File: src/rtl/edge_event_arbiter_if.sv
// Event output channel between the edge arbiter and its consumer.
// Producer drives valid/ch, consumer drives ready.
interface edge_event_arbiter_if #(
    parameter int CH_W = 2
);
    logic            out_valid;
    logic            out_ready;
    logic [CH_W-1:0] out_ch;

    modport master (
        output out_valid,
        output out_ch,
        input  out_ready
    );

    modport slave (
        input  out_valid,
        input  out_ch,
        output out_ready
    );
endinterface

File: src/rtl/edge_event_arbiter.sv
// Per-channel rising-edge detectors feeding saturating pending counters,
// drained one event at a time by a round-robin arbiter into a registered port.
module edge_event_arbiter #(
    parameter int N     = 4,
    parameter int CH_W  = 2,
    parameter int CNT_W = 3
) (
    input  logic                 clk,
    input  logic                 rst,
    input  logic [N-1:0]         in,
    edge_event_arbiter_if.master out_bus,
    output logic [N-1:0]         ovf,
    output logic                 busy
);

    typedef enum logic [1:0] {
        S_IDLE = 2'b00,
        S_RISE = 2'b01,
        S_HIGH = 2'b10
    } det_e;

    localparam logic [CNT_W-1:0] CNT_MAX = '1;
    localparam logic [CH_W-1:0]  PTR_RST = CH_W'(N - 1);

    det_e             st_q [N];
    det_e             st_d [N];
    logic [N-1:0]     ev;
    logic [CNT_W-1:0] pend_q [N];
    logic [N-1:0]     has;
    logic [N-1:0]     ld;

    logic            valid_q;
    logic [CH_W-1:0] ch_q;
    logic [CH_W-1:0] ptr_q;
    logic            free;
    logic            found;
    logic [CH_W-1:0] sel;
    logic            load;

    // Edge detector state registers
    always_ff @(posedge clk) begin
        if (!rst) begin
            for (int i = 0; i < N; i++) st_q[i] <= S_IDLE;
        end else begin
            for (int i = 0; i < N; i++) st_q[i] <= st_d[i];
        end
    end

    always_comb begin
        for (int i = 0; i < N; i++) begin
            st_d[i] = S_IDLE;
            ev[i]   = 1'b0;
            case (st_q[i])
                S_IDLE: st_d[i] = in[i] ? S_RISE : S_IDLE;
                S_RISE: st_d[i] = in[i] ? S_HIGH : S_IDLE;
                S_HIGH: st_d[i] = in[i] ? S_HIGH : S_IDLE;
                default: st_d[i] = S_IDLE;
            endcase
            ev[i] = (st_q[i] == S_RISE);
        end
    end

    // Round-robin search starting just after the last granted channel
    always_comb begin
        int              j;
        logic [CH_W-1:0] idx;
        j     = 0;
        idx   = '0;
        found = 1'b0;
        sel   = '0;
        for (int i = 0; i < N; i++) has[i] = (pend_q[i] != '0);
        for (int k = 1; k <= N; k++) begin
            j = int'(ptr_q) + k;
            if (j >= N) j = j - N;
            idx = CH_W'(j);
            if (!found && has[idx]) begin
                found = 1'b1;
                sel   = idx;
            end
        end
    end

    assign free = !valid_q || out_bus.out_ready;
    assign load = free && found;

    always_comb begin
        for (int i = 0; i < N; i++) ld[i] = load && (sel == CH_W'(i));
    end

    always_ff @(posedge clk) begin
        if (!rst) begin
            valid_q <= 1'b0;
            ch_q    <= '0;
            ptr_q   <= PTR_RST;
        end else if (free) begin
            valid_q <= found;
            if (found) begin
                ch_q  <= sel;
                ptr_q <= sel;
            end
        end
    end

    // A simultaneous event and load cancel, so a full counter never overflows then
    always_ff @(posedge clk) begin
        if (!rst) begin
            for (int i = 0; i < N; i++) pend_q[i] <= '0;
            ovf <= '0;
        end else begin
            for (int i = 0; i < N; i++) begin
                if (ev[i] && !ld[i]) begin
                    if (pend_q[i] == CNT_MAX) ovf[i] <= 1'b1;
                    else pend_q[i] <= pend_q[i] + 1'b1;
                end else if (!ev[i] && ld[i]) begin
                    pend_q[i] <= pend_q[i] - 1'b1;
                end
            end
        end
    end

    assign out_bus.out_valid = valid_q;
    assign out_bus.out_ch    = ch_q;
    assign busy              = valid_q || (|has);

endmodule

File: src/flat_wrapper.sv
// flat-port wrapper written by rule: the top's interface ports become plain ports
module edge_event_arbiter_flat 
#(
    parameter int N     = 4,
    parameter int CH_W  = 2,
    parameter int CNT_W = 3
)
  (clk, rst, in, ovf, busy, out_bus_out_valid, out_bus_out_ch, out_bus_out_ready);
  edge_event_arbiter_if #(.CH_W(CH_W)) out_bus_i ();
  input  logic clk;
  input  logic rst;
  input  logic [N-1:0] in;
  output logic [N-1:0] ovf;
  output logic busy;
  output wire logic [$bits(out_bus_i.out_valid)-1:0] out_bus_out_valid;
  output wire logic [$bits(out_bus_i.out_ch)-1:0] out_bus_out_ch;
  input wire logic [$bits(out_bus_i.out_ready)-1:0] out_bus_out_ready;
  assign out_bus_out_valid = out_bus_i.out_valid;
  assign out_bus_out_ch = out_bus_i.out_ch;
  assign out_bus_i.out_ready = out_bus_out_ready;
  edge_event_arbiter #(.N(N), .CH_W(CH_W), .CNT_W(CNT_W)) u_core (.clk(clk), .rst(rst), .in(in), .out_bus(out_bus_i), .ovf(ovf), .busy(busy));
endmodule
File: config.mk
export PLATFORM = asap7
export DESIGN_NAME = edge_event_arbiter_flat
export DESIGN_NICKNAME = d
export VERILOG_FILES = /design/src/rtl/edge_event_arbiter_if.sv /design/src/rtl/edge_event_arbiter.sv /design/src/flat_wrapper.sv
export SDC_FILE = /design/constraint.sdc
export NUM_CORES = 1
export LEC_CHECK = 0
export ABC_AREA = 1
export BUFFER_PORTS_ARGS = -buffer_cell BUFx4_ASAP7_75t_R
export CORE_AREA = 1 1 8 8.2
export CORNER = BC
export CTS_BUF_LIST = BUFx8_ASAP7_75t_R
export CTS_CLUSTER_DIAMETER = 25
export DETAILED_ROUTE_END_ITERATION = 6
export DIE_AREA = 0 0 9 9.2
export GPL_ROUTABILITY_DRIVEN = 0
export GPL_TIMING_DRIVEN = 0
export PLACE_DENSITY = 0.81
export SYNTH_ARGS = -nofsm -noshare
export SYNTH_HDL_FRONTEND = slang
export SYNTH_SLANG_ARGS = --single-unit
export TNS_END_PERCENT = 50
File: constraint.sdc
# times in ps, capacitances in fF
create_clock -name clk -period 403 [get_ports clk]
set_input_delay 40.3 -clock clk [delete_from_list [all_inputs] [get_ports clk]]
set_output_delay 40.3 -clock clk [all_outputs]
set_load 3 [all_outputs]
==> impl_results.md, run 1 <==
- Placed cell count: 311
- Post-Syn Area: just under 30 um2
- Hold EP: u_core.st_q[3][0]
- Critical path's largest stage delay: about 49 ps
- Cell area after layout: roughly 33 um2
- FF-to-FF setup slack: between 70 and 80 ps
- TNS Setup: 0 ps
- Setup repair bufs after CTS: 0
- Worst Hold Slack: 20.62 ps
- HP Class: in2reg
- Worst reg2reg path endpoint: u_core.pend_q[3][0]
- Die X: about 9 um
- I/O Pins: 15
- Post-Syn Instances: 245
- Min Tclk post-route: roughly 320 ps
- Core ar.: around 50 um2
- Post-synthesis sequential area ratio: 0.2912
- Status: completed
- Worst Hold Depth: 2
- # rows: 26
- Crit path kind: reg2reg
- Family with the most delay on the worst path: simple AND/OR/NAND/NOR gates
- Die Ht: between 9 and 10 um
- ANT cells: 0
- Commonest non-fill, non-tap cell in the layout: INVx1
- Critical path arrival: roughly 350 ps
- Crit-path cells: NAND2x1 > OAI21x1 > AOI21x1 > NOR2x2 > NAND2x2 > NOR2x2 > AOI21x1 > INVx4 > NOR2x1 > AOI21x1 > NAND2x2 > NAND2x2 > NOR2x2 > INVx2 > OAI21x1
- Gates resized, CTS repair: 0
- Max Slew Vio Count: 0
- Initial Util: 0.5939
- Synthesized Nets: approximately 250
- Number of global-route vias before repair: roughly 1,900
- DRT Pass-1 Iters: 2
- Root Buffer: BUFx8
- CTS buffer count: 5
- Worst slew pin tran: about 76 ps
- Total GRT Usage: 0.07100
- Most frequent cells in the layout: INVx1 (38), OAI21x1 (31), DFFHQNx1 (29)
- CTS sink cnt: 29
- Max Root-Sink Buffers: 2
- Sequential cell area: ~8.5 um2
- Largest net degree at the start of global routing: 11
- R2R depth: 15
- Clock Pin Slew Worst Setup and Hold Paths: 11 ps
- Synth Register Bits: 29
- Antenna Nets Post-Route: 0
- Rel. slew slack: 0.7637
- R2r startpoint: u_core.pend_q[2][0]
- Wire per inst: between 1 and 1.5 um
- WL final: 428 um
- Worst-path maximum fanout: 9
- Die area: ~83 um2
- Final Cycle Share: 0.8050
- Final setup fails: 0
- Net count reported at finish: 273
- IO Port Bufs: 14
- Fillers: slightly below 300
- Share of layout cells above drive strength 1: 0.2397
- Post-Layout Cell Count: around 320
- WP data required: about 430 ps
- RSZ-0062 raised after global routing: false
- 1st-iter DRT viols: 5
- CTS tree: done
- Slowest-stage cell, CP: DFFHQNx1
- Post-Route Skew: 2.172 ps
- HP Start: in[3]
- Vias per Instance: about 6.1
- # Max-Cap Violations: 0
- Hold Fails Final Rpt: 0
- # DRC: 0
- H-tree depth: 2
- Hold buffers post-CTS: 0
- Layout overhead on the synthesized area: 13.86%
- Via Count: 1,938
- Syn. warnings: 1
- Synth cell types: 27
- Grt ovf: 0
- First-pass GRT wire length: 768 um
- DP Area: 31.99 um2
- Detailed placer's ending HPWL: around 350 um
- CP Launch Type: flop
- Worst path buffer plus inverter count: 2
- Crit end category: flop
- Multi-input logic area: 18.09 um2
- Synthesized area per cell: between 0.1 and 0.15 um2
- Max Clk Rate: about 3.1 GHz
- Skew-Pair Late Insertion Delay: 36 ps
-- flip-flops by register name, summed over array words and instances, names as in the netlist --
name / cells
u_core.pend_q: 12
u_core.st_q: 8
u_core.ptr_q: 2
u_core.ovf: 4
u_core.out_bus.out_valid: 1
u_core.out_bus.out_ch: 2
-- stage by stage --
stage	utilization	worst slack, ps
global placement	0.6541	80.14
finish	0.6762	78.57
CTS	0.6762	79.36
global route	0.6762	65.25
detailed placement	0.6541	77.67
floorplan	-	101.6
-- worst register-to-register path, stage delays in order (launching register included) --
cell	delay (ps)
DFFHQNx1	49
NAND2x1	29
OAI21x1	18
AOI21x1	17
NOR2x2	19
NAND2x2	20
NOR2x2	16
AOI21x1	40
INVx4	20
NOR2x1	15
AOI21x1	17
NAND2x2	16
NAND2x2	11
NOR2x2	10
INVx2	8
OAI21x1	9
-- cell families (layout without fill, tap and decap cells) --
group	count (synthesis)	after routing	share of synthesized area
buf+inv	47	69	0.08584
flops	29	29	0.2912
simple gates	97	97	0.3394
compound gates	69	69	0.2666
xor+xnor	3	3	0.01707
-- metal layers --
metal	global-route usage	vias to the layer above	wire length, um
M5	0.02236	0	8
M7	0	-	0
M6	0	0	0
M1	-	829	-
M4	0.02194	12	24
M2	0.1653	1045	183
M3	0.1366	52	210
-- synthesized netlist by cell type --
cell type,number,area share
NOR2x2,6,0.030
AOI21x1,19,0.076
NOR3x1,2,0.011
AO21x1,7,0.021
OA211x2,1,0.0040
INVx1,38,0.057
NAND3x1,8,0.044
DFFHQNx1,29,0.29
INVx4,1,0.0030
OAI21x1,31,0.12
INVx2,2,0.0040
AND4x1,2,0.0070
BUFx12f,1,0.0090
NAND2x1,26,0.078
NOR2x1,27,0.081
INVx3,2,0.0050
XOR2x2,2,0.011
OA21x2,9,0.032
XNOR2x1,1,0.0060
OR2x2,1,0.0030
BUFx2,3,0.0075
AND3x1,10,0.030
AND2x2,9,0.027
OA22x2,1,0.0050
OR4x1,2,0.0070
AO32x1,1,0.0040
NAND2x2,4,0.020
-- cell type report --
type | instances | area share
timing repair buffer | 14 | 0.04321
sequential | 29 | 0.2557
buffer | 4 | 0.01455
inverter | 43 | 0.06085
tap | 52 | 0.04586
clock buffer | 5 | 0.02646
multi-input combinational | 169 | 0.5472
clock inverter | 3 | 0.006173
-- worst max-delay path by stage --
stage | startpoint | to | slack (ps) | cells past startpoint
2_1_floorplan | u_core.ptr_q[0] | u_core.pend_q[2][1] | 102 | 14
3_3_place_gp | u_core.pend_q[2][0] | u_core.pend_q[3][2] | 80 | 15
3_5_place_dp | u_core.pend_q[2][0] | u_core.pend_q[3][2] | 78 | 15
4_1_cts | u_core.pend_q[2][0] | u_core.pend_q[3][0] | 79 | 15
5_1_grt | u_core.ptr_q[0] | u_core.pend_q[2][0] | 65 | 14
6_report | u_core.pend_q[2][0] | u_core.pend_q[3][0] | 79 | 15
Power of run 1 is not shown: default switching activity piles up to over one toggle a cycle in this logic, so the estimate is an artifact.
==> inputs of run 2 (changes only) <==
- clock period: 403 -> 320 ps (I/O delays scaled with it)
==> run 2 against run 1 <==
  * Register-to-register slack got worse by 68 ps
  * Clock skew increased by 0.087 ps
  * Critical path depth unchanged
  * Flip-flop and latch count unchanged
  * Via count increased by 2.2%
  * Core utilization increased by 1.9 points
  * Die area unchanged
  * Routed wire length increased by 5.8%
  * Clock-buffer cell count unchanged
  * Global-route usage increased by 0.088 points
  * Critical endpoint is now u_core.pend_q[1][0]
  * Highest routed layer unchanged
==> impl_results.md, run 2 (synthesis results as in run 1) <==
- M4 Wirelength: about 26 um
- Crit end category: flop
- Hold buffers post-CTS: 0
- CTS buffer count: 5
- Most frequent cells in the layout: INVx1 (37), OAI21x1 (31), DFFHQNx1 (29)
- Die Ht: slightly above 9 um
- Largest net degree at the start of global routing: 11
- 1st-iter DRT viols: 2
- Worst Hold Slack: approximately 12 ps
- Critical path arrival: ~330 ps
- Grt ovf: 0
- Commonest non-fill, non-tap cell in the layout: INVx1
- M3 Wirelength: between 200 and 250 um
- Hold EP: u_core.st_q[3][0]
- Number of global-route vias before repair: ~1,900
- Net count reported at finish: approximately 280
- Min Tclk post-route: just over 300 ps
- Max Clk Rate: between 3 and 4 GHz
- Crit path launch: u_core.ptr_q[0]
- Hold Fails Final Rpt: 0
- Via Count: a little under 2,000
- Die X: approximately 9 um
- Worst-path maximum fanout: 8
- Max Slew Vio Count: 0
- Max reg flops: 12
- Rel. slew slack: 0.8363
- Wire per inst: 1.385 um
- IO Port Bufs: 14
- Core ar.: slightly below 50 um2
- Family with the most delay on the worst path: simple AND/OR/NAND/NOR gates
- Worst slew pin tran: roughly 52 ps
- Crit path kind: reg2reg
- WL final: 453 um
- Slowest-stage cell, CP: DFFHQNx1
- Post-Route Skew: around 2.3 ps
- Largest regs: u_core.pend_q: 12 flops, u_core.st_q: 8 flops, u_core.ovf: 4 flops
- Crit-path cells: BUFx12f > XNOR2x1 > INVx3 > AOI21x1 > NOR2x2 > NAND2x2 > NOR2x2 > AOI21x1 > INVx4 > NOR2x1 > NAND3x1 > OAI21x1 > NOR2x1 > INVx1 > OAI21x1
- Skew-Pair Late Insertion Delay: approximately 36 ps
- Worst path buffer plus inverter count: 4
- Sequential cell area: ~8.5 um2
- Initial Util: 0.5939
- Status: completed
- I/O Pins: 15
- Routed length on M2: around 190 um
- Die area: approximately 83 um2
- Critical path's largest stage delay: roughly 42 ps
- CTS tree: done
- Top reg by flops: u_core.pend_q
- # DRC: 0
- Max Root-Sink Buffers: 2
- CP Launch Type: flop
- WP data required: between 300 and 400 ps
- FF-to-FF setup slack: approximately 11 ps
- TNS Setup: 0 ps
- HP Class: in2reg
- # rows: 26
- First-pass GRT wire length: just under 800 um
- Multi-input logic area: 18.27 um2
- Clock Pin Slew Worst Setup and Hold Paths: approximately 12 ps
- Detailed placer's ending HPWL: about 350 um
- Fillers: approximately 280
- Final setup fails: 0
- H-tree depth: 2
- R2r startpoint: u_core.ptr_q[0]
- CTS sink cnt: 29
- R2R depth: 15
- ANT cells: 0
- Worst Hold Depth: 2
- Worst reg2reg path endpoint: u_core.pend_q[1][0]
- Final Cycle Share: 0.9655
- Antenna Nets Post-Route: 0
- Layout overhead on the synthesized area: 17.12%
- Post-Layout Cell Count: 327
- Share of layout cells above drive strength 1: 0.2764
- Root Buffer: BUFx8
- DRT Pass-1 Iters: 3
- Placed cell count: roughly 310
- Vias per Instance: a little over 6
- Max layer used: M5
- Total GRT Usage: 0.07187
- HP Start: in[3]
- # Max-Cap Violations: 0
-- run 2: changes by cell type in the layout (fill, tap and decap cells not counted), sizes merged --
cell / before / now
BUF: 23 / 31
-- run 2: how the worst max path moves through the flow --
stage                                to  slack [ps]  depth (start not counted)
finish              u_core.pend_q[1][0]          11                         15
global placement    u_core.pend_q[3][2]          -3                         15
CTS                 u_core.pend_q[2][0]           5                         12
detailed placement  u_core.pend_q[3][2]          -5                         15
global route        u_core.pend_q[1][0]        -0.7                         15
floorplan           u_core.pend_q[2][1]          19                         14
-- run 2: layer usage --
layer	vias up	global-route usage
M3	53	0.1377
M4	12	0.02194
M6	0	0
M5	0	0.02236
M1	845	-
M2	1071	0.1685
M7	-	0
-- run 2: cell type report --
cell class,instances,share of cell area
multi-input cells,169,0.5371
plain buffers,4,0.01414
well taps,52,0.04458
inverters,43,0.05958
flip-flops and latches,29,0.2486
clock buffers,5,0.02572
repair buffers,22,0.06429
clock inverters,3,0.006001
-- run 2: repair_timing --
item,in CTS,in global routing
setup buffers,2,6
pin swaps,1,2
endpoints found under the hold margin,0,0
gates resized for setup,0,4
endpoints found under the setup margin,5,3
-- run 2: metrics by stage --
| step | cell area [um2] | setup WS, ps | util |
|---|---|---|---|
| 2_1_floorplan | 29.04 | 18.62 | - |
| 3_3_place_gp | 31.99 | -2.857 | 0.6541 |
| 3_5_place_dp | 31.99 | -5.328 | 0.6541 |
| 4_1_cts | 33.24 | 4.774 | 0.6798 |
| 5_1_grt | 34.02 | -0.7018 | 0.6956 |
| 6_report | 34.02 | 11.03 | 0.6956 |
Power of run 2 is left out for the same reason.
